**config.mk**
```make
export PLATFORM = asap7
export DESIGN_NAME = viterbi_frame_ctrl
export DESIGN_NICKNAME = d
export VERILOG_FILES = /design/src/rtl/viterbi_frame_ctrl.sv
export SDC_FILE = /design/constraint.sdc
export NUM_CORES = 1
export LEC_CHECK = 0
export BUFFER_PORTS_ARGS = -buffer_cell BUFx2_ASAP7_75t_R
export CORE_MARGIN = 1.5
export CORE_UTILIZATION = 34
export CORNER = TC
export DETAILED_ROUTE_END_ITERATION = 12
export REMOVE_ABC_BUFFERS = 1
export SKIP_CTS_REPAIR_TIMING = 1
export SLEW_MARGIN = 20
export SYNTH_ARGS = -nofsm -noshare
export SYNTH_HDL_FRONTEND = slang
export SYNTH_SLANG_ARGS = --single-unit
```
**constraint.sdc**
```tcl
# times in ps, capacitances in fF
create_clock -name clk -period 310 [get_ports clk]
set_input_delay 46.5 -clock clk [delete_from_list [all_inputs] [get_ports clk]]
set_output_delay 46.5 -clock clk [all_outputs]
set_load 3 [all_outputs]
```
**src/rtl/viterbi_frame_ctrl.sv**
```systemverilog
// Frame sequencer for the encoder / channel / Viterbi decoder chain: payload pull, tail insertion,
// decoder-latency tag tracking and bit-error counting. Optional macro: VITERBI_FRAME_CTRL_FIRST_ERR_EN.
module viterbi_frame_ctrl #(
   parameter int unsigned FRAME_LEN = 256,
   parameter int unsigned TAIL_LEN  = 2,
   parameter int unsigned DEC_LAT   = 16,
   parameter int unsigned CNT_W     = 16
) (
   input  logic             clk,
   input  logic             rst,
   input  logic             start_i,
   input  logic             abort_i,
   input  logic             src_valid_i,
   input  logic             src_data_i,
   output logic             src_ready_o,
   output logic             enc_enable_o,
   output logic             enc_d_o,
   input  logic             dec_d_i,
   output logic             busy_o,
   output logic             done_o,
   output logic [CNT_W-1:0] bit_err_ct_o,
   output logic [CNT_W-1:0] frame_ct_o
`ifdef VITERBI_FRAME_CTRL_FIRST_ERR_EN
   ,
   output logic                           first_err_vld_o,
   output logic [$clog2(FRAME_LEN)-1:0]   first_err_idx_o
`endif
);

   localparam int unsigned IDX_W     = (FRAME_LEN > 1) ? $clog2(FRAME_LEN) : 1;
   localparam int unsigned TW        = (TAIL_LEN > 0) ? $clog2(TAIL_LEN + 1) : 1;
   localparam int unsigned TAIL_LAST = (TAIL_LEN > 0) ? TAIL_LEN - 1 : 0;

   typedef enum logic [2:0] {S_IDLE, S_PAYLOAD, S_TAIL, S_DRAIN, S_DONE} state_t;

   state_t             state_q, state_d;
   logic [IDX_W-1:0]   pay_idx_q, pay_idx_d;
   logic [TW-1:0]      tail_cnt_q, tail_cnt_d;
   logic               enc_tag_q, enc_tag_d;
   logic               enc_enable_d, enc_d_d, done_d, busy_d, line_clr;
   logic [CNT_W-1:0]   err_ct_d, frame_ct_d;
   logic               accept, cmp_err, line_empty;

   // Delay line: valid marks any encoder bit, tag marks payload bits only
   logic [DEC_LAT-1:0] dl_vld_q, dl_tag_q, dl_bit_q;
   logic [DEC_LAT-1:0] dl_vld_n, dl_tag_n, dl_bit_n;

   assign accept     = src_valid_i & src_ready_o;
   assign cmp_err    = dl_tag_q[DEC_LAT-1] & (dec_d_i != dl_bit_q[DEC_LAT-1]);
   assign line_empty = ~(|dl_vld_q) & ~enc_enable_o;

`ifdef VITERBI_FRAME_CTRL_FIRST_ERR_EN
   logic [IDX_W-1:0]              enc_idx_q, enc_idx_d;
   logic [DEC_LAT-1:0][IDX_W-1:0] dl_idx_q, dl_idx_n;
   logic                          fe_vld_d;
   logic [IDX_W-1:0]              fe_idx_d;
`endif

   generate
      if (DEC_LAT == 1) begin : g_dl_one
         assign dl_vld_n = enc_enable_o;
         assign dl_tag_n = enc_tag_q;
         assign dl_bit_n = enc_d_o;
`ifdef VITERBI_FRAME_CTRL_FIRST_ERR_EN
         assign dl_idx_n = enc_idx_q;
`endif
      end else begin : g_dl_many
         assign dl_vld_n = {dl_vld_q[DEC_LAT-2:0], enc_enable_o};
         assign dl_tag_n = {dl_tag_q[DEC_LAT-2:0], enc_tag_q};
         assign dl_bit_n = {dl_bit_q[DEC_LAT-2:0], enc_d_o};
`ifdef VITERBI_FRAME_CTRL_FIRST_ERR_EN
         assign dl_idx_n = {dl_idx_q[DEC_LAT-2:0], enc_idx_q};
`endif
      end
   endgenerate

   // Next-state and next-output logic
   always_comb begin
      state_d      = state_q;
      pay_idx_d    = pay_idx_q;
      tail_cnt_d   = tail_cnt_q;
      enc_enable_d = 1'b0;
      enc_d_d      = enc_d_o;
      enc_tag_d    = 1'b0;
      done_d       = 1'b0;
      err_ct_d     = bit_err_ct_o;
      frame_ct_d   = frame_ct_o;
      src_ready_o  = 1'b0;
      line_clr     = 1'b0;
`ifdef VITERBI_FRAME_CTRL_FIRST_ERR_EN
      enc_idx_d    = enc_idx_q;
      fe_vld_d     = first_err_vld_o;
      fe_idx_d     = first_err_idx_o;
      if (cmp_err && !first_err_vld_o) begin
         fe_vld_d = 1'b1;
         fe_idx_d = dl_idx_q[DEC_LAT-1];
      end
`endif
      if (cmp_err && (bit_err_ct_o != '1)) err_ct_d = bit_err_ct_o + CNT_W'(1);

      case (state_q)
         S_IDLE: begin
            if (start_i) begin
               state_d   = S_PAYLOAD;
               pay_idx_d = '0;
               err_ct_d  = '0;
`ifdef VITERBI_FRAME_CTRL_FIRST_ERR_EN
               fe_vld_d  = 1'b0;
               fe_idx_d  = '0;
`endif
            end
         end
         S_PAYLOAD: begin
            src_ready_o = 1'b1;
            if (accept) begin
               enc_enable_d = 1'b1;
               enc_d_d      = src_data_i;
               enc_tag_d    = 1'b1;
               pay_idx_d    = pay_idx_q + IDX_W'(1);
`ifdef VITERBI_FRAME_CTRL_FIRST_ERR_EN
               enc_idx_d    = pay_idx_q;
`endif
               if (pay_idx_q == IDX_W'(FRAME_LEN - 1)) begin
                  state_d    = (TAIL_LEN > 0) ? S_TAIL : S_DRAIN;
                  tail_cnt_d = '0;
               end
            end
         end
         S_TAIL: begin
            enc_enable_d = 1'b1;
            enc_d_d      = 1'b0;
            tail_cnt_d   = tail_cnt_q + TW'(1);
            if (tail_cnt_q == TW'(TAIL_LAST)) state_d = S_DRAIN;
         end
         S_DRAIN: begin
            if (line_empty) begin
               state_d    = S_DONE;
               done_d     = 1'b1;
               frame_ct_d = frame_ct_o + CNT_W'(1);
            end
         end
         S_DONE:  state_d = S_IDLE;
         default: state_d = S_IDLE;
      endcase

      // Abort overrides everything; counters and first-error capture hold
      if (abort_i) begin
         state_d      = S_IDLE;
         enc_enable_d = 1'b0;
         enc_d_d      = enc_d_o;
         enc_tag_d    = 1'b0;
         done_d       = 1'b0;
         err_ct_d     = bit_err_ct_o;
         frame_ct_d   = frame_ct_o;
         line_clr     = 1'b1;
`ifdef VITERBI_FRAME_CTRL_FIRST_ERR_EN
         fe_vld_d     = first_err_vld_o;
         fe_idx_d     = first_err_idx_o;
`endif
      end
      busy_d = (state_d != S_IDLE);
   end

   always_ff @(posedge clk or negedge rst) begin
      if (!rst) begin
         state_q      <= S_IDLE;
         pay_idx_q    <= '0;
         tail_cnt_q   <= '0;
         enc_tag_q    <= 1'b0;
         enc_enable_o <= 1'b0;
         enc_d_o      <= 1'b0;
         busy_o       <= 1'b0;
         done_o       <= 1'b0;
         bit_err_ct_o <= '0;
         frame_ct_o   <= '0;
      end else begin
         state_q      <= state_d;
         pay_idx_q    <= pay_idx_d;
         tail_cnt_q   <= tail_cnt_d;
         enc_tag_q    <= enc_tag_d;
         enc_enable_o <= enc_enable_d;
         enc_d_o      <= enc_d_d;
         busy_o       <= busy_d;
         done_o       <= done_d;
         bit_err_ct_o <= err_ct_d;
         frame_ct_o   <= frame_ct_d;
      end
   end

   // Delay line shifts every cycle; abort flushes it
   always_ff @(posedge clk or negedge rst) begin
      if (!rst) begin
         dl_vld_q <= '0;
         dl_tag_q <= '0;
         dl_bit_q <= '0;
      end else if (line_clr) begin
         dl_vld_q <= '0;
         dl_tag_q <= '0;
         dl_bit_q <= '0;
      end else begin
         dl_vld_q <= dl_vld_n;
         dl_tag_q <= dl_tag_n;
         dl_bit_q <= dl_bit_n;
      end
   end

`ifdef VITERBI_FRAME_CTRL_FIRST_ERR_EN
   always_ff @(posedge clk or negedge rst) begin
      if (!rst) begin
         enc_idx_q       <= '0;
         dl_idx_q        <= '0;
         first_err_vld_o <= 1'b0;
         first_err_idx_o <= '0;
      end else begin
         enc_idx_q       <= enc_idx_d;
         dl_idx_q        <= line_clr ? '0 : dl_idx_n;
         first_err_vld_o <= fe_vld_d;
         first_err_idx_o <= fe_idx_d;
      end
   end
`endif

endmodule

```
**asap7_excerpts/config.mk**
```make
# Excerpt of asap7/config.mk
# The design's config.mk overrides what is set with ?=.
export DONT_USE_CELLS          = *x1p*_ASAP7* *xp*_ASAP7*
export DONT_USE_CELLS          += SDF* ICG*
export IO_PLACER_H             ?= M4
export IO_PLACER_V             ?= M5
export PLACE_DENSITY ?= 0.60
export MIN_ROUTING_LAYER       ?= M2
export MIN_CLK_ROUTING_LAYER   ?= M4
export MAX_ROUTING_LAYER       ?= M7
```
**asap7_excerpts/tech.lef**
```lef
# Excerpt of asap7/lef/asap7_tech_1x_201209.lef
LAYER M1
  TYPE ROUTING ;
  DIRECTION VERTICAL ;
  PITCH 0.036 ;
  WIDTH 0.018 ;
END M1
LAYER M2
  TYPE ROUTING ;
  DIRECTION HORIZONTAL ;
  WIDTH 0.018 ;
  PITCH 0.045 0.036 ;
END M2
LAYER M3
  TYPE ROUTING ;
  DIRECTION VERTICAL ;
  PITCH 0.036 ;
  WIDTH 0.018 ;
END M3
LAYER M4
  TYPE ROUTING ;
  DIRECTION HORIZONTAL ;
  PITCH 0.048 ;
  WIDTH 0.024 ;
END M4
LAYER M5
  TYPE ROUTING ;
  DIRECTION VERTICAL ;
  PITCH 0.048 ;
  WIDTH 0.024 ;
END M5
LAYER M6
  TYPE ROUTING ;
  DIRECTION HORIZONTAL ;
  PITCH 0.064 ;
  WIDTH 0.032 ;
END M6
LAYER M7
  TYPE ROUTING ;
  DIRECTION VERTICAL ;
  PITCH 0.064 ;
  WIDTH 0.032 ;
  TYPE ROUTING ;
  DIRECTION VERTICAL ;
END M7
# Excerpt of asap7/lef/asap7sc7p5t_28_R_1x_220121a.lef
SITE asap7sc7p5t
  CLASS CORE ;
  SIZE 0.054 BY 0.270 ;
END asap7sc7p5t
```
**asap7_excerpts/setRC.tcl**
```tcl
# Excerpt of asap7/setRC.tcl
# kohm/um and fF/um, for estimates until the routed wires are extracted.
set_layer_rc -layer M2 -resistance 4.62311E-02 -capacitance 1.84542E-01
set_layer_rc -layer M3 -resistance 3.63251E-02 -capacitance 1.53955E-01
set_layer_rc -layer M4 -resistance 2.03083E-02 -capacitance 1.89434E-01
set_layer_rc -layer M5 -resistance 1.93005E-02 -capacitance 1.71593E-01
set_layer_rc -layer M6 -resistance 1.18619E-02 -capacitance 1.76146E-01
set_layer_rc -layer M7 -resistance 1.25311E-02 -capacitance 1.47030E-01
set_wire_rc -signal -resistance 3.23151E-02 -capacitance 1.73323E-01
set_wire_rc -clock -resistance 5.13971E-02 -capacitance 1.44549E-01
```
**asap7_excerpts/cells.lib**
```liberty
/* An excerpt, not the whole library; the values are those that the flow read. Cells: for some kinds
   of gate, the type with the most total area after synthesis (run 1). Some cells of the worst setup
   path after layout (run 1) are included. Delay tables are given for some arcs of that path, cut to
   the rows and columns near its slews and loads. Of an arc's conditions, only those that set its
   delay on the path are kept. Further tables are examples, with their first few index points only.
   Units and nominal conditions, the same in each file, are given once. Everything else is left out.
   */
/* asap7/lib/NLDM/asap7sc7p5t_INVBUF_RVT_TT_nldm_220122.lib.gz */
library (asap7sc7p5t_INVBUF_RVT_TT_nldm_211120) {
  delay_model : table_lookup;
  capacitive_load_unit (1,ff);
  leakage_power_unit : "1pW";
  time_unit : "1ps";
  voltage_unit : "1V";
  nom_temperature : 25;
  nom_voltage : 0.7;
  operating_conditions (PVT_0P7V_25C) {
    process : 1;
    temperature : 25;
    voltage : 0.7;
  }
  cell (INVx1_ASAP7_75t_R) {
    area : 0.04374;
    leakage_power () {
      value : 51.1588;
    }
    pin (Y) {
      direction : output;
      function : "!A";
    }
    pin (A) {
      direction : input;
      capacitance : 0.619928;
      rise_capacitance : 0.619928;
      fall_capacitance : 0.619647;
    }
  }
}
/* asap7/lib/NLDM/asap7sc7p5t_OA_RVT_TT_nldm_211120.lib.gz */
library (asap7sc7p5t_OA_RVT_TT_nldm_211120) {
  cell (OAI21x1_ASAP7_75t_R) {
    area : 0.11664;
    leakage_power () {
      value : 140.085;
    }
    pin (Y) {
      direction : output;
      function : "(!A1 * !A2) + (!B)";
    }
    pin (A1) {
      direction : input;
      capacitance : 1.1124;
      rise_capacitance : 1.1124;
      fall_capacitance : 1.09705;
    }
    pin (A2) {
      direction : input;
      capacitance : 0.952497;
      rise_capacitance : 0.952497;
      fall_capacitance : 0.952422;
    }
    pin (B) {
      direction : input;
      capacitance : 1.25069;
      rise_capacitance : 1.24855;
      fall_capacitance : 1.25069;
    }
  }
}
/* asap7/lib/NLDM/asap7sc7p5t_SEQ_RVT_TT_nldm_220123.lib */
library (asap7sc7p5t_SEQ_RVT_TT_nldm_220123) {
  lu_table_template (delay_template_7x7) {
    variable_1 : input_net_transition;
    variable_2 : total_output_net_capacitance;
  }
  power_lut_template (passive_power_template_7x1) {
    variable_1 : input_transition_time;
  }
  cell (DFFASRHQNx1_ASAP7_75t_R) {
    area : 0.37908;
    leakage_power () {
      value : 288.555;
    }
    pin (QN) {
      direction : output;
      function : "IQN";
      timing () {
        related_pin : "CLK";
        timing_sense : non_unate;
        timing_type : rising_edge;
        cell_rise (delay_template_7x7) {
          index_1 ("20, 40, 80");
          index_2 ("1.44, 2.88, 5.76");
          values ( \
            "61.5683, 70.0939, 84.197", \
            "67.1315, 75.668, 89.7751", \
            "75.034, 83.5705, 97.6775" \
          );
        }
      }
    }
    pin (CLK) {
      direction : input;
      capacitance : 0.462899;
      rise_capacitance : 0.462899;
      fall_capacitance : 0.461096;
      internal_power () {
        when : "(!D * !RESETN * !SETN * !QN)";
        rise_power (passive_power_template_7x1) {
          index_1 ("5, 10, 20");
          values ( \
            "0.267014, 0.264108, 0.259228" \
          );
        }
      }
    }
    pin (D) {
      direction : input;
      capacitance : 0.561679;
      rise_capacitance : 0.561679;
      fall_capacitance : 0.558755;
    }
    pin (RESETN) {
      direction : input;
      capacitance : 0.73979;
      rise_capacitance : 0.73979;
      fall_capacitance : 0.737324;
    }
    pin (SETN) {
      direction : input;
      capacitance : 1.07945;
      rise_capacitance : 1.07724;
      fall_capacitance : 1.07945;
    }
    ff (IQN,IQNN) {
      clear : "!SETN";
      clocked_on : "CLK";
      next_state : "!D";
      preset : "!RESETN";
    }
  }
}
/* asap7/lib/NLDM/asap7sc7p5t_SIMPLE_RVT_TT_nldm_211120.lib.gz */
library (asap7sc7p5t_SIMPLE_RVT_TT_nldm_211120) {
  lu_table_template (delay_template_7x7_x1) {
    variable_1 : input_net_transition;
    variable_2 : total_output_net_capacitance;
  }
  cell (AND4x1_ASAP7_75t_R) {
    area : 0.10206;
    pin (Y) {
      direction : output;
      function : "(A * B * C * D)";
      timing () {
        related_pin : "C";
        timing_sense : positive_unate;
        timing_type : combinational;
        cell_rise (delay_template_7x7_x1) {
          index_1 ("20, 40, 80");
          index_2 ("0.72, 1.44, 2.88");
          values ( \
            "31.9729, 36.1195, 43.0939", \
            "35.315, 39.5005, 46.5106", \
            "40.4174, 44.717, 51.9098" \
          );
        }
      }
    }
    pin (A) {
      direction : input;
      capacitance : 0.59462;
      rise_capacitance : 0.593463;
      fall_capacitance : 0.59462;
    }
    pin (B) {
      direction : input;
      capacitance : 0.552521;
      rise_capacitance : 0.552521;
      fall_capacitance : 0.541169;
    }
    pin (C) {
      direction : input;
      capacitance : 0.549304;
      rise_capacitance : 0.549304;
      fall_capacitance : 0.53609;
    }
    pin (D) {
      direction : input;
      capacitance : 0.567779;
      rise_capacitance : 0.567779;
      fall_capacitance : 0.554802;
    }
  }
  cell (NOR2x1_ASAP7_75t_R) {
    area : 0.08748;
    leakage_power () {
      value : 82.0628;
    }
    pin (Y) {
      direction : output;
      function : "(!A * !B)";
    }
    pin (A) {
      direction : input;
      capacitance : 1.00136;
      rise_capacitance : 0.963743;
      fall_capacitance : 1.00136;
    }
    pin (B) {
      direction : input;
      capacitance : 1.01718;
      rise_capacitance : 1.01718;
      fall_capacitance : 1.01471;
    }
  }
  cell (OR4x1_ASAP7_75t_R) {
    area : 0.10206;
    leakage_power () {
      value : 88.8269;
    }
    pin (Y) {
      direction : output;
      function : "(A) + (B) + (C) + (D)";
    }
    pin (A) {
      direction : input;
      capacitance : 0.596175;
      rise_capacitance : 0.596175;
      fall_capacitance : 0.592498;
    }
    pin (B) {
      direction : input;
      capacitance : 0.551855;
      rise_capacitance : 0.541074;
      fall_capacitance : 0.551855;
    }
    pin (C) {
      direction : input;
      capacitance : 0.547777;
      rise_capacitance : 0.537029;
      fall_capacitance : 0.547777;
    }
    pin (D) {
      direction : input;
      capacitance : 0.567232;
      rise_capacitance : 0.554792;
      fall_capacitance : 0.567232;
    }
  }
  cell (OR5x1_ASAP7_75t_R) {
    area : 0.11664;
    pin (Y) {
      direction : output;
      function : "(A) + (B) + (C) + (D) + (E)";
      timing () {
        related_pin : "C";
        timing_sense : positive_unate;
        timing_type : combinational;
        cell_fall (delay_template_7x7_x1) {
          index_1 ("20, 40, 80");
          index_2 ("0.72, 1.44, 2.88");
          values ( \
            "46.1618, 50.6988, 57.9767", \
            "50.0224, 54.5835, 61.8386", \
            "56.4011, 61.1034, 68.5777" \
          );
        }
      }
    }
    pin (A) {
      direction : input;
      capacitance : 0.516661;
      rise_capacitance : 0.516661;
      fall_capacitance : 0.515297;
    }
    pin (B) {
      direction : input;
      capacitance : 0.469667;
      rise_capacitance : 0.458156;
      fall_capacitance : 0.469667;
    }
    pin (C) {
      direction : input;
      capacitance : 0.468006;
      rise_capacitance : 0.456165;
      fall_capacitance : 0.468006;
    }
    pin (D) {
      direction : input;
      capacitance : 0.468636;
      rise_capacitance : 0.457041;
      fall_capacitance : 0.468636;
    }
    pin (E) {
      direction : input;
      capacitance : 0.505944;
      rise_capacitance : 0.493509;
      fall_capacitance : 0.505944;
    }
  }
  cell (XNOR2x2_ASAP7_75t_R) {
    area : 0.16038;
    pin (Y) {
      direction : output;
      function : "(A * B) + (!A * !B)";
      timing () {
        related_pin : "B";
        timing_sense : negative_unate;
        timing_type : combinational;
        when : "!A";
        cell_rise (delay_template_7x7_x1) {
          index_1 ("5, 10, 20, 40");
          index_2 ("1.44, 2.88");
          values ( \
            "28.2009, 31.5034", \
            "29.7374, 33.0178", \
            "32.7222, 36.0274", \
            "37.669, 40.9712" \
          );
        }
      }
    }
    pin (A) {
      direction : input;
      capacitance : 0.972655;
      rise_capacitance : 0.968393;
      fall_capacitance : 0.972655;
    }
    pin (B) {
      direction : input;
      capacitance : 0.940348;
      rise_capacitance : 0.940348;
      fall_capacitance : 0.83577;
    }
  }
}
```
# ---- Cells and area after synthesis (run 1), for the excerpt's cell types
# lib_cell n total_area_um2
set synth_cells_by_type {}
lappend synth_cells_by_type {DFFASRHQNx1 97 36.771}
lappend synth_cells_by_type {NOR2x1 58 5.074}
lappend synth_cells_by_type {OAI21x1 18 2.100}
lappend synth_cells_by_type {OR4x1 20 2.041}
lappend synth_cells_by_type {INVx1 41 1.793}
lappend synth_cells_by_type {XNOR2x2 10 1.604}
lappend synth_cells_by_type {OR5x1 4 0.467}
lappend synth_cells_by_type {AND4x1 4 0.408}
lappend synth_cells_by_type {{other types (20)} 117 11.722}
lappend synth_cells_by_type {total 369 61.980}

# ---- Worst setup path after layout (run 1), arc by arc
# Extracted parasitics: loads include the wires, and delays are computed at the effective capacitance, not at the whole load.
dict set report layout_launch {
  path_type {reg-to-reg}
  launch_clock_arrival_ps 66.2
}
# lib_cell pins edges wire_delay_in_ps input_slew_ps fanout output_load_fF arc_delay_ps
set layout_arcs {}
lappend layout_arcs {DFFASRHQNx1 CLK->QN rise->rise 0.0 29.7 2 1.77 66.2}
lappend layout_arcs {AND4x1 C->Y rise->rise 0.1 29.6 2 2.15 41.1}
lappend layout_arcs {NAND3x1 A->Y rise->fall 0.2 27.5 1 0.70 11.4}
lappend layout_arcs {OR4x2 D->Y fall->fall 0.1 14.0 17 13.53 72.9}
lappend layout_arcs {OR5x1 C->Y fall->fall 4.8 64.3 1 0.93 55.2}
lappend layout_arcs {XNOR2x2 B->Y fall->rise 0.1 18.1 1 0.70 30.5}
dict set report layout_path_end {
  t_arrival_ps 348.7
  required_time_ps 359.1
  slack_ps 10.4
}

==> results of run 1 <==
cell usage in the layout (no fill, tap or decap), drive strengths merged:
cell type / n
OR4: 21
INV: 47
OAI21: 18
OR2: 12
TIEHI: 97
AO21: 12
AOI21: 4
OR3: 19
NOR2: 58
OR5: 4
XOR2: 1
OA211: 7
NOR3: 1
OA21: 10
NAND2: 7
AND2: 5
XNOR2: 18
AND5: 2
BUF: 74
AND3: 7
NAND3: 2
AND4: 4
DFFASRHQN: 97
logic make-up (layout without fill, tap and decap cells):
group,after synthesis,in the layout,share of synthesized area [%]
XOR/XNOR,19,19,5.10
AO/OA/AOI/OAI,51,51,8.80
buffers and inverters,59,121,5.41
other,1,97,0.0706
flip-flops,97,97,59.3
AND/OR/NAND/NOR,142,142,21.3
through the flow:
stage | power, mW | hold slack [ps] | setup slack (ps) | cell area, sq um | TNS, ps
2_1_floorplan | 0.336 | 25.3 | 15.6 | 64.7 | 0
3_3_place_gp | 0.370 | 49.7 | 19.8 | 72.4 | 0
3_5_place_dp | 0.372 | 50.3 | 15.5 | 72.4 | 0
4_1_cts | 0.577 | -6.53 | -8.84 | 74.1 | -8.84
5_1_grt | 0.596 | 7.03 | 0.475 | 74.3 | 0
6_report | 0.572 | 8.53 | 10.4 | 74.3 | 0
power groups by stage:
stage	registers, mW	clock network (mW)	logic, mW
3_5_place_dp	0.273	0	0.0982
4_1_cts	0.266	0.212	0.0983
2_1_floorplan	0.277	0	0.0594
5_1_grt	0.267	0.224	0.105
3_3_place_gp	0.273	0	0.0964
6_report	0.266	0.208	0.0986
critical path, cell delays in order, from the launching register on:
cell         delay, ps
DFFASRHQNx1         66
AND4x1              41
NAND3x1             11
OR4x2               73
OR5x1               55
XNOR2x2             30
cell type report:
class | count | area share [%]
flip-flops and latches | 97 | 49.5
multi-input cells | 212 | 29.4
repair buffers | 63 | 6.81
tie cells | 97 | 5.71
well taps | 98 | 3.84
inverters | 42 | 2.51
clock buffers | 11 | 1.61
clock inverters | 5 | 0.628
per-layer routing:
layer / vias up / global-route usage [%]
M7: - / 0
M6: 0 / 0
M5: 0 / 1.74
M4: 30 / 1.52
M3: 181 / 9.40
M2: 2186 / 11.8
M1: 1400 / -
worst min path at each step:
stage	startpoint	to	cells past startpoint	slack (ps)
floorplan	rst	bit_err_ct_o[0]	0	25
global placement	dl_bit_q[0]	dl_bit_q[1]	1	50
detailed placement	dl_bit_q[0]	dl_bit_q[1]	1	50
CTS	rst	bit_err_ct_o[14]	1	-7
global route	src_data_i	enc_d_o	3	7
finish	rst	frame_ct_o[13]	2	9
sequential cells by signal, indices dropped and copies added (netlist names):
| register | count |
|---|---|
| bit_err_ct_o | 16 |
| dl_bit_q | 16 |
| done_o | 1 |
| busy_o | 1 |
| frame_ct_o | 16 |
| pay_idx_q | 8 |
| dl_tag_q | 16 |
| dl_vld_q | 16 |
| enc_tag_q | 1 |
| tail_cnt_q | 2 |
| enc_d_o | 1 |
| state_q | 2 |
| enc_enable_o | 1 |
==> flow_summary_export.csv, run 1 <==
group,metric,value,unit
sta,rsz0062_at_grt,"false",
pwr,p_comb_share,17.2,%
clock_tree,cts_sinks,97,
synthesis,yosysTopAreaCell,"DFFASRHQNx1",
synthesis,synth_top_area_share,59.3,%
pwr,p_leak,45.7,nW
synthesis,synthTopCellsByArea,"DFFASRHQNx1, NOR2x1, OAI21x1",
clock_tree,clk_pin_slew,30,ps
pwr,pwr-share-seq,46.5,%
critical_path,required,359,ps
layout,multiInputGateArea,21.9,sq um
critical_path,arrival,349,ps
sta,fmax,3340,MHz
floorplan,design.core.area,178,sq um
clock_tree,cts_tree,"done",
layout,nets,529,
grt,grt_pass1_wl,1730,um
drt,drtPass1Iterations,4,
grt,grt_start_max_net_pins,55,
layout,antennaDiodeCount,0,
sta,worst_pin_slew,135,ps
floorplan,initial_core_util,34.8,%
drt,vias,3797,
clock_tree,root_buffer,"BUFx4",
sta,slew_viol_final,0,
critical_path,critPathKind,"reg -> reg",
floorplan,die_w,16.5,um
critical_path,rrSetupSlack,10,ps
layout,nFillCells,872,
drt,vias_per_cell,6.08,
critical_path,r2r_start,"dl_vld_q[12]",
drt,wl_m2,440,um
placed_design,placedCellCount,607,
floorplan,rows,49,
drt,top_layer_used,"M5",
placed_design,gp_congestion,0.554,
layout,seq_area,36.8,sq um
synthesis,syn-mean-instance-area,0.168,sq um
critical_path,reg2reg_to,"frame_ct_o[12]",
sta,period_needed,300,ps
floorplan,die_y,16.5,um
pwr,p_sw_share,35.5,%
pwr,p_int,0.369,mW
min_path,min_path_type,"in -> async",
status,status,"finished clean",
drt,drt.antenna.violating_nets,0,
grt,globalRoute.totalOverflow,0,
drt,dr_wl_m4,86,um
layout,drive_above_1_share,24.1,%
floorplan,ios,44,
synthesis,synth_area,62.0,sq um
job,maxCapViolCount,0,
critical_path,worstPathMaxFanout,17,
floorplan,dieArea,272,sq um
pwr,p_clk_share,36.3,%
drt,routed-wl-m3,502,um
synthesis,postSynthCellCount,369,
synthesis,ys_ff_latch,97,
critical_path,crit_end,"frame_ct_o[12]",
sta,timing.final.crit_share,96.6,%
grt,grt_use_total,4.97,%
clock_tree,ctsHtreeMaxLevel,3,
layout,syn2layout_area_growth,19.9,%
pwr,powerDensity,7700,nW/um^2
synthesis,async_flop_share,100,%
synthesis,synth_flop_cell,"DFFASRHQNx1",
placed_design,post-dp-hpwl,750,um
critical_path,r2r_cells,5,
sta,finClkSkew,4.81,ps
drt,drcViolationCount,0,
clock_tree,clk_latency,66,ps
critical_path,cp-end-kind,"register",
clock_tree,clk_path_buf_depth,2,
critical_path,cp-start-kind,"register",
drt,drt_iter0_drc,101,
synthesis,synth_common_cells,"DFFASRHQNx1, NOR2x1, INVx1",
drt,drt-total-wl,1050,um
pwr,switchingPower,0.203,mW
critical_path,startpoint,"dl_vld_q[12]",
synthesis,synth_most_common_cell,"DFFASRHQNx1",
clock_tree,cts_buffers,9,
drt,wl_per_cell,1.68,um
placed_design,port_buffers,43,
synthesis,yosys_warnings,1,
pwr,ir_drop,2210,uV
sta,setup_violations,0,
sta,hold_viol_final,0,
layout,fin_util,41.8,%
sta,relSlewSlack,57.7,%
grt,grt_pass1_vias,3527,
synthesis,seq_area_frac_synth,59.3,%
synthesis,synth_cell_types,28,
layout,fin_cells,625,
(Power assumes the default switching activity.)
==> inputs of run 2 (changes only) <==
CORE_ASPECT_RATIO = 1.4   (was not set)
==> run 2 against run 1 <==
Compared with the run above:
- final cell count is 3.7% higher
- sequential power is essentially flat
- die area up 0.42%
- wire length is 3.1% lower
- sequential cell count stayed put
- clock power is 8% higher
- clock skew rose by 0.70 ps
- first-iteration DRC count increased by 76%
- worst hold slack worse by 1.4 ps
- design area is 1.4% higher
==> flow_summary_export.csv, run 2 (synthesis gave the netlist of run 1 again) <==
group,metric,value,unit
sta,fmax,3360,MHz
critical_path,critPathKind,"reg -> reg",
min_path,min_path_type,"in -> async",
placed_design,dp_slack,20.2,ps
critical_path,reg2reg_to,"frame_ct_o[8]",
sta,timing.final.crit_share,96.1,%
placed_design,port_buffers,43,
placed_design,placedCellCount,628,
critical_path,cp-start-kind,"register",
layout,nFillCells,889,
clock_tree,cts_buffers,9,
critical_path,slowest_stage,"OR4x2",
critical_path,r2r_cells,5,
critical_path,critical_path.cell_chain,"AND4x1, NAND3x1, OR4x2, OR5x1, XNOR2x2",
drt,drt_iter0_drc,178,
grt,grt_start_max_net_pins,44,
drt,wl_m2,410,um
critical_path,worstPathMaxFanout,17,
critical_path,cp-end-kind,"register",
critical_path,cpPeakStageDelay,72,ps
layout,multiInputGateArea,21.9,sq um
job,maxCapViolCount,0,
floorplan,initial_core_util,34.7,%
layout,seq_area,36.8,sq um
status,status,"finished clean",
pwr,power.total,0.587,mW
clock_tree,cts_tree,"done",
pwr,p_comb_share,16.2,%
pwr,p_clk_share,38.2,%
layout,syn2layout_area_growth,21.6,%
grt,globalRoute.totalOverflow,0,
sta,rsz0062_at_grt,"false",
sta,fin_ws,12.0,ps
sta,period_needed,298,ps
drt,drt-total-wl,1020,um
sta,hold_viol_final,0,
pwr,pwr-share-seq,45.7,%
floorplan,die_y,19.0,um
drt,dr_wl_m4,71,um
pwr,switchingPower,0.202,mW
grt,grt_pass1_vias,3596,
drt,routed-wl-m3,517,um
pwr,p_leak,46.7,nW
clock_tree,root_buffer,"BUFx4",
layout,design_area,75.4,sq um
layout,nets,534,
sta,relSlewSlack,54.0,%
layout,drive_above_1_share,24.8,%
floorplan,dieArea,273,sq um
clock_tree,clk_path_buf_depth,2,
grt,grt_pass1_wl,1730,um
drt,vias,3747,
pwr,p_int,0.385,mW
layout,antennaDiodeCount,0,
floorplan,rows,58,
sta,whs,7.12,ps
sta,worst_pin_slew,147,ps
critical_path,r2r_start,"dl_vld_q[12]",
critical_path,required,360,ps
pwr,ir_drop,2290,uV
pwr,p_sw_share,34.4,%
floorplan,ios,44,
clock_tree,cts_sinks,97,
drt,vias_per_cell,5.78,
drt,drtPass1Iterations,2,
drt,wl_per_cell,1.57,um
clock_tree,clk_latency,67,ps
placed_design,post-dp-hpwl,735,um
critical_path,arrival,348,ps
critical_path,rrSetupSlack,12,ps
drt,drt.antenna.violating_nets,0,
placed_design,gp_congestion,0.512,
layout,fin_cells,648,
placed_design,dpl_cell_area,73.1,sq um
drt,drcViolationCount,0,
floorplan,die_w,14.4,um
pwr,powerDensity,7790,nW/um^2
clock_tree,ctsHtreeMaxLevel,3,
sta,slew_viol_final,0,
floorplan,design.core.area,178,sq um
grt,grt_use_total,4.80,%
sta,finClkSkew,5.51,ps
clock_tree,clk_pin_slew,28,ps
layout,final_cell_mix,"DFFASRHQNx1, TIEHIx1, NOR2x1",
sta,setup_violations,0,
run 2: cell types whose count changed in the layout (fill, tap and decap cells not counted), sizes merged:
| cell | before | now |
|---|---|---|
| INV | 47 | 46 |
| BUF | 74 | 80 |
run 2: worst max path at each step:
stage / startpoint / end / slack (ps) / cells after the start
after floorplan: done_o / frame_ct_o[12] / 16 / 5
after global placement: frame_ct_o[7] / frame_ct_o[15] / 22 / 5
after detailed placement: done_o / frame_ct_o[8] / 20 / 5
after CTS: done_o / src_ready_o / -6 / 4
after global routing: done_o / frame_ct_o[12] / 7 / 5
final: dl_vld_q[12] / frame_ct_o[8] / 12 / 5
run 2: cell type report:
class | instances | share of cell area [%]
Sequential cell | 97 | 48.8
Multi-Input combinational cell | 212 | 29.0
Timing Repair Buffer | 68 | 7.12
Tie cell | 97 | 5.63
Tap cell | 116 | 4.49
Inverter | 42 | 2.48
Clock buffer | 12 | 1.95
Clock inverter | 4 | 0.542
run 2: power by group through the flow:
stage	sequential [mW]	combinational, mW	clock (mW)
after global placement	0.275	0.0917	0
after CTS	0.268	0.0936	0.229
after floorplan	0.277	0.0594	0
after global routing	0.270	0.100	0.241
final	0.268	0.0950	0.224
after detailed placement	0.276	0.0934	0
run 2: worst max-delay path, delay by kind of cell (launching register included):
kind	cells	cell delay (ps)
AND/OR/NAND/NOR	4	180
flip-flops	1	66
XOR/XNOR	1	30
run 2: per-layer routing:
layer | vias to the layer above | track usage (%) | share of wire, %
M1 | 1409 | - | -
M2 | 2177 | 10.7 | 40
M3 | 137 | 9.33 | 51
M4 | 24 | 1.92 | 7.0
M5 | 0 | 1.74 | 2.0
M6 | 0 | 0 | 0
M7 | - | 0 | 0
run 2: per-stage QoR:
stage               setup TNS (ps)  util, %
detailed placement               0     41.0
global placement                 0     41.0
CTS                          -5.81     42.0
floorplan                        0        -
global route                     0     42.2
finish                           0     42.2
==> inputs of run 3 (changes only) <==
ABC_AREA = 1   (was not set)
HOLD_SLACK_MARGIN = 3.0   (was not set)
==> run 3 against run 2 <==
Compared with the run above:
- register-to-register slack improved by 2 ps
- power increased by 22%
- setup slack gained 2.2 ps
- area after synthesis up 9.6%
- final cell count rose by 7.7%
- maximum frequency rose by 0.73%
- worst hold slack worse by 0.13 ps
- sequential share of layout area down 3.2 points
- wire length up 8.3%
- design area rose by 7.1%
- sequential power rose by 9.3%
- largest power group unchanged
==> flow_summary_export.csv, run 3 <==
group,metric,value,unit
drt,drcViolationCount,0,
grt,grt_use_total,4.75,%
sta,finClkSkew,4.96,ps
synthesis,synth_top_area_share,54.1,%
critical_path,required,360,ps
drt,wl_m2,439,um
sta,period_needed,296,ps
critical_path,slowest_stage,"DFFASRHQNx1",
layout,drive_above_1_share,24.0,%
floorplan,rows,61,
critical_path,crit_family,"simple AND/OR/NAND/NOR gates",
sta,hold_viol_final,0,
placed_design,dpl_cell_area,78.4,sq um
placed_design,gp_congestion,0.520,
floorplan,die_w,14.9,um
min_path,min_path_type,"in -> async",
synthesis,async_flop_share,100,%
synthesis,synth_common_cells,"DFFASRHQNx1, NOR2x1, INVx1",
clock_tree,clk_latency,67,ps
layout,syn2layout_area_growth,18.8,%
synthesis,seq_area_frac_synth,54.1,%
drt,drt.antenna.violating_nets,0,
sta,slew_viol_final,0,
layout,nFillCells,954,
synthesis,postSynthCellCount,424,
floorplan,design.core.area,197,sq um
sta,relSlewSlack,56.2,%
sta,rsz0062_at_grt,"false",
sta,fmax,3380,MHz
critical_path,cp_common_cell,"NOR2x2",
grt,grt_start_max_net_pins,53,
synthesis,synth_most_common_cell,"DFFASRHQNx1",
synthesis,synth_area,68.0,sq um
drt,dr_wl_m4,56,um
drt,drt_iter0_drc,96,
layout,final_cell_mix,"DFFASRHQNx1, TIEHIx1, NOR2x1",
critical_path,arrival,346,ps
clock_tree,clk_pin_slew,31,ps
sta,finalSetupTns,0,ps
clock_tree,ctsHtreeMaxLevel,3,
clock_tree,root_buffer,"BUFx4",
layout,fin_util,41.1,%
synthesis,synth_comb_area_leader,"simple AND/OR/NAND/NOR gates",
sta,timing.final.crit_share,95.4,%
floorplan,initial_core_util,34.6,%
synthesis,yosys_warnings,1,
layout,nets,578,
sta,setup_violations,0,
critical_path,critical_path.cell_chain,"NOR2x2, NAND2x1, NOR2x2, AOI21x1, BUFx6f, NAND3x1, NOR2x1, OA21x2",
drt,drt-total-wl,1110,um
synthesis,syn-mean-instance-area,0.160,sq um
layout,antennaDiodeCount,0,
drt,drtPass1Iterations,2,
pwr,powerDensity,8880,nW/um^2
drt,routed-wl-m3,584,um
synthesis,yosysTopAreaCell,"DFFASRHQNx1",
synthesis,synth-xor-area-share,4.01,%
layout,design_area,80.7,sq um
sta,worst_pin_slew,140,ps
pwr,ir_drop,2310,uV
synthesis,synth_flop_cell,"DFFASRHQNx1",
grt,grt_pass1_vias,3825,
drt,vias,3898,
synthesis,yosys.area_share.simple,27.5,%
clock_tree,cts_tree,"done",
critical_path,cp-end-kind,"register",
drt,wl_per_cell,1.58,um
critical_path,cp_num_buf_inv,1,
grt,globalRoute.totalOverflow,0,
critical_path,worstPathMaxFanout,7,
placed_design,post-dp-hpwl,812,um
clock_tree,cts_buffers,9,
drt,vias_per_cell,5.58,
critical_path,cpPeakStageDelay,78,ps
placed_design,port_buffers,43,
critical_path,critPathKind,"reg -> reg",
synthesis,synthTopCellsByArea,"DFFASRHQNx1, NOR2x1, NAND2x1",
floorplan,ios,44,
synthesis,ys_ff_latch,97,
grt,grt_pass1_wl,1850,um
floorplan,dieArea,295,sq um
status,status,"finished clean",
pwr,p_leak,52.5,nW
job,maxCapViolCount,0,
synthesis,synth-compound-area-share,8.13,%
floorplan,die_y,19.7,um
clock_tree,cts_sinks,97,
synthesis,synth_fa_ha_area_share,0,%
synthesis,synth_cell_types,35,
critical_path,cp-start-kind,"register",
clock_tree,clk_path_buf_depth,2,
## run 3: changes by cell type after synthesis, sizes merged, moves of 16 or more
cell   delta
INV      +21
OR4      -17
OR3      -18
NOR2     +31
XOR2     +16
XNOR2    -18
NAND2    +40
## run 3: layer usage
| layer | vias to the layer above | track usage [%] | share of wire [%] |
|---|---|---|---|
| M2 | 2239 | 10.5 | 40 |
| M5 | 0 | 1.54 | 2.3 |
| M4 | 30 | 1.08 | 5.1 |
| M7 | - | 0 | 0 |
| M1 | 1501 | - | - |
| M6 | 0 | 0 | 0 |
| M3 | 128 | 10.0 | 53 |
## run 3: area by class of cell
| class | count | area [sq um] | area share (%) |
|---|---|---|---|
| Clock buffer | 11 | 1.30 | 1.61 |
| Multi-Input combinational cell | 252 | 26.9 | 33.4 |
| Tie cell | 97 | 4.24 | 5.26 |
| Timing Repair Buffer | 51 | 4.07 | 5.04 |
| Inverter | 63 | 2.92 | 3.61 |
| Sequential cell | 97 | 36.8 | 45.5 |
| Tap cell | 122 | 3.56 | 4.41 |
| Clock inverter | 5 | 0.948 | 1.17 |
## run 3: worst paths after layout
check                                  endpoint  cells past startpoint       startpoint  slack (ps)
worst max-delay path            bit_err_ct_o[7]                      8  bit_err_ct_o[1]          14
worst min-delay path            bit_err_ct_o[8]                      2              rst           7
worst max register to register  bit_err_ct_o[7]                      8  bit_err_ct_o[1]          14
worst min register to register     dl_tag_q[15]                      1     dl_tag_q[14]          44
max in group asynchronous           dl_tag_q[1]                      3              rst         200
min in group clk                        enc_d_o                      4       src_data_i          12
## run 3: power breakdown
part	switching (mW)	internal, mW
logic	0.120	0.0804
registers	0.0289	0.264
clock network	0.136	0.0877
total	0.285	0.432
## run 3: kinds of logic (layout without fill, tap and decap cells)
logic type | after synthesis | in the layout
AND/OR/NAND/NOR | 186 | 186
flip-flops | 97 | 97
buffers and inverters | 74 | 130
AO/OA/AOI/OAI | 49 | 49
XOR/XNOR | 17 | 17
other | 1 | 97
## run 3: through the flow
step / power (mW) / std cells / hold slack, ps / setup WS (ps)
after CTS: 0.725 / 697 / -6.73 / 14.7
after global placement: 0.500 / 681 / 50.0 / 22.9
after detailed placement: 0.503 / 681 / 49.9 / 19.1
final: 0.717 / 698 / 6.99 / 14.1
after floorplan: 0.453 / 509 / 25.3 / 10.4
after global routing: 0.747 / 698 / 7.33 / 1.41
## run 3: worst reg2reg max path: cells and delay by family (launching register included)
family                 cells  stage delay [ps]
AOI/OAI and AO/OA          2               67
buffers and inverters      1               34
DFF                        1               78
and+or+nand+nor            5              101
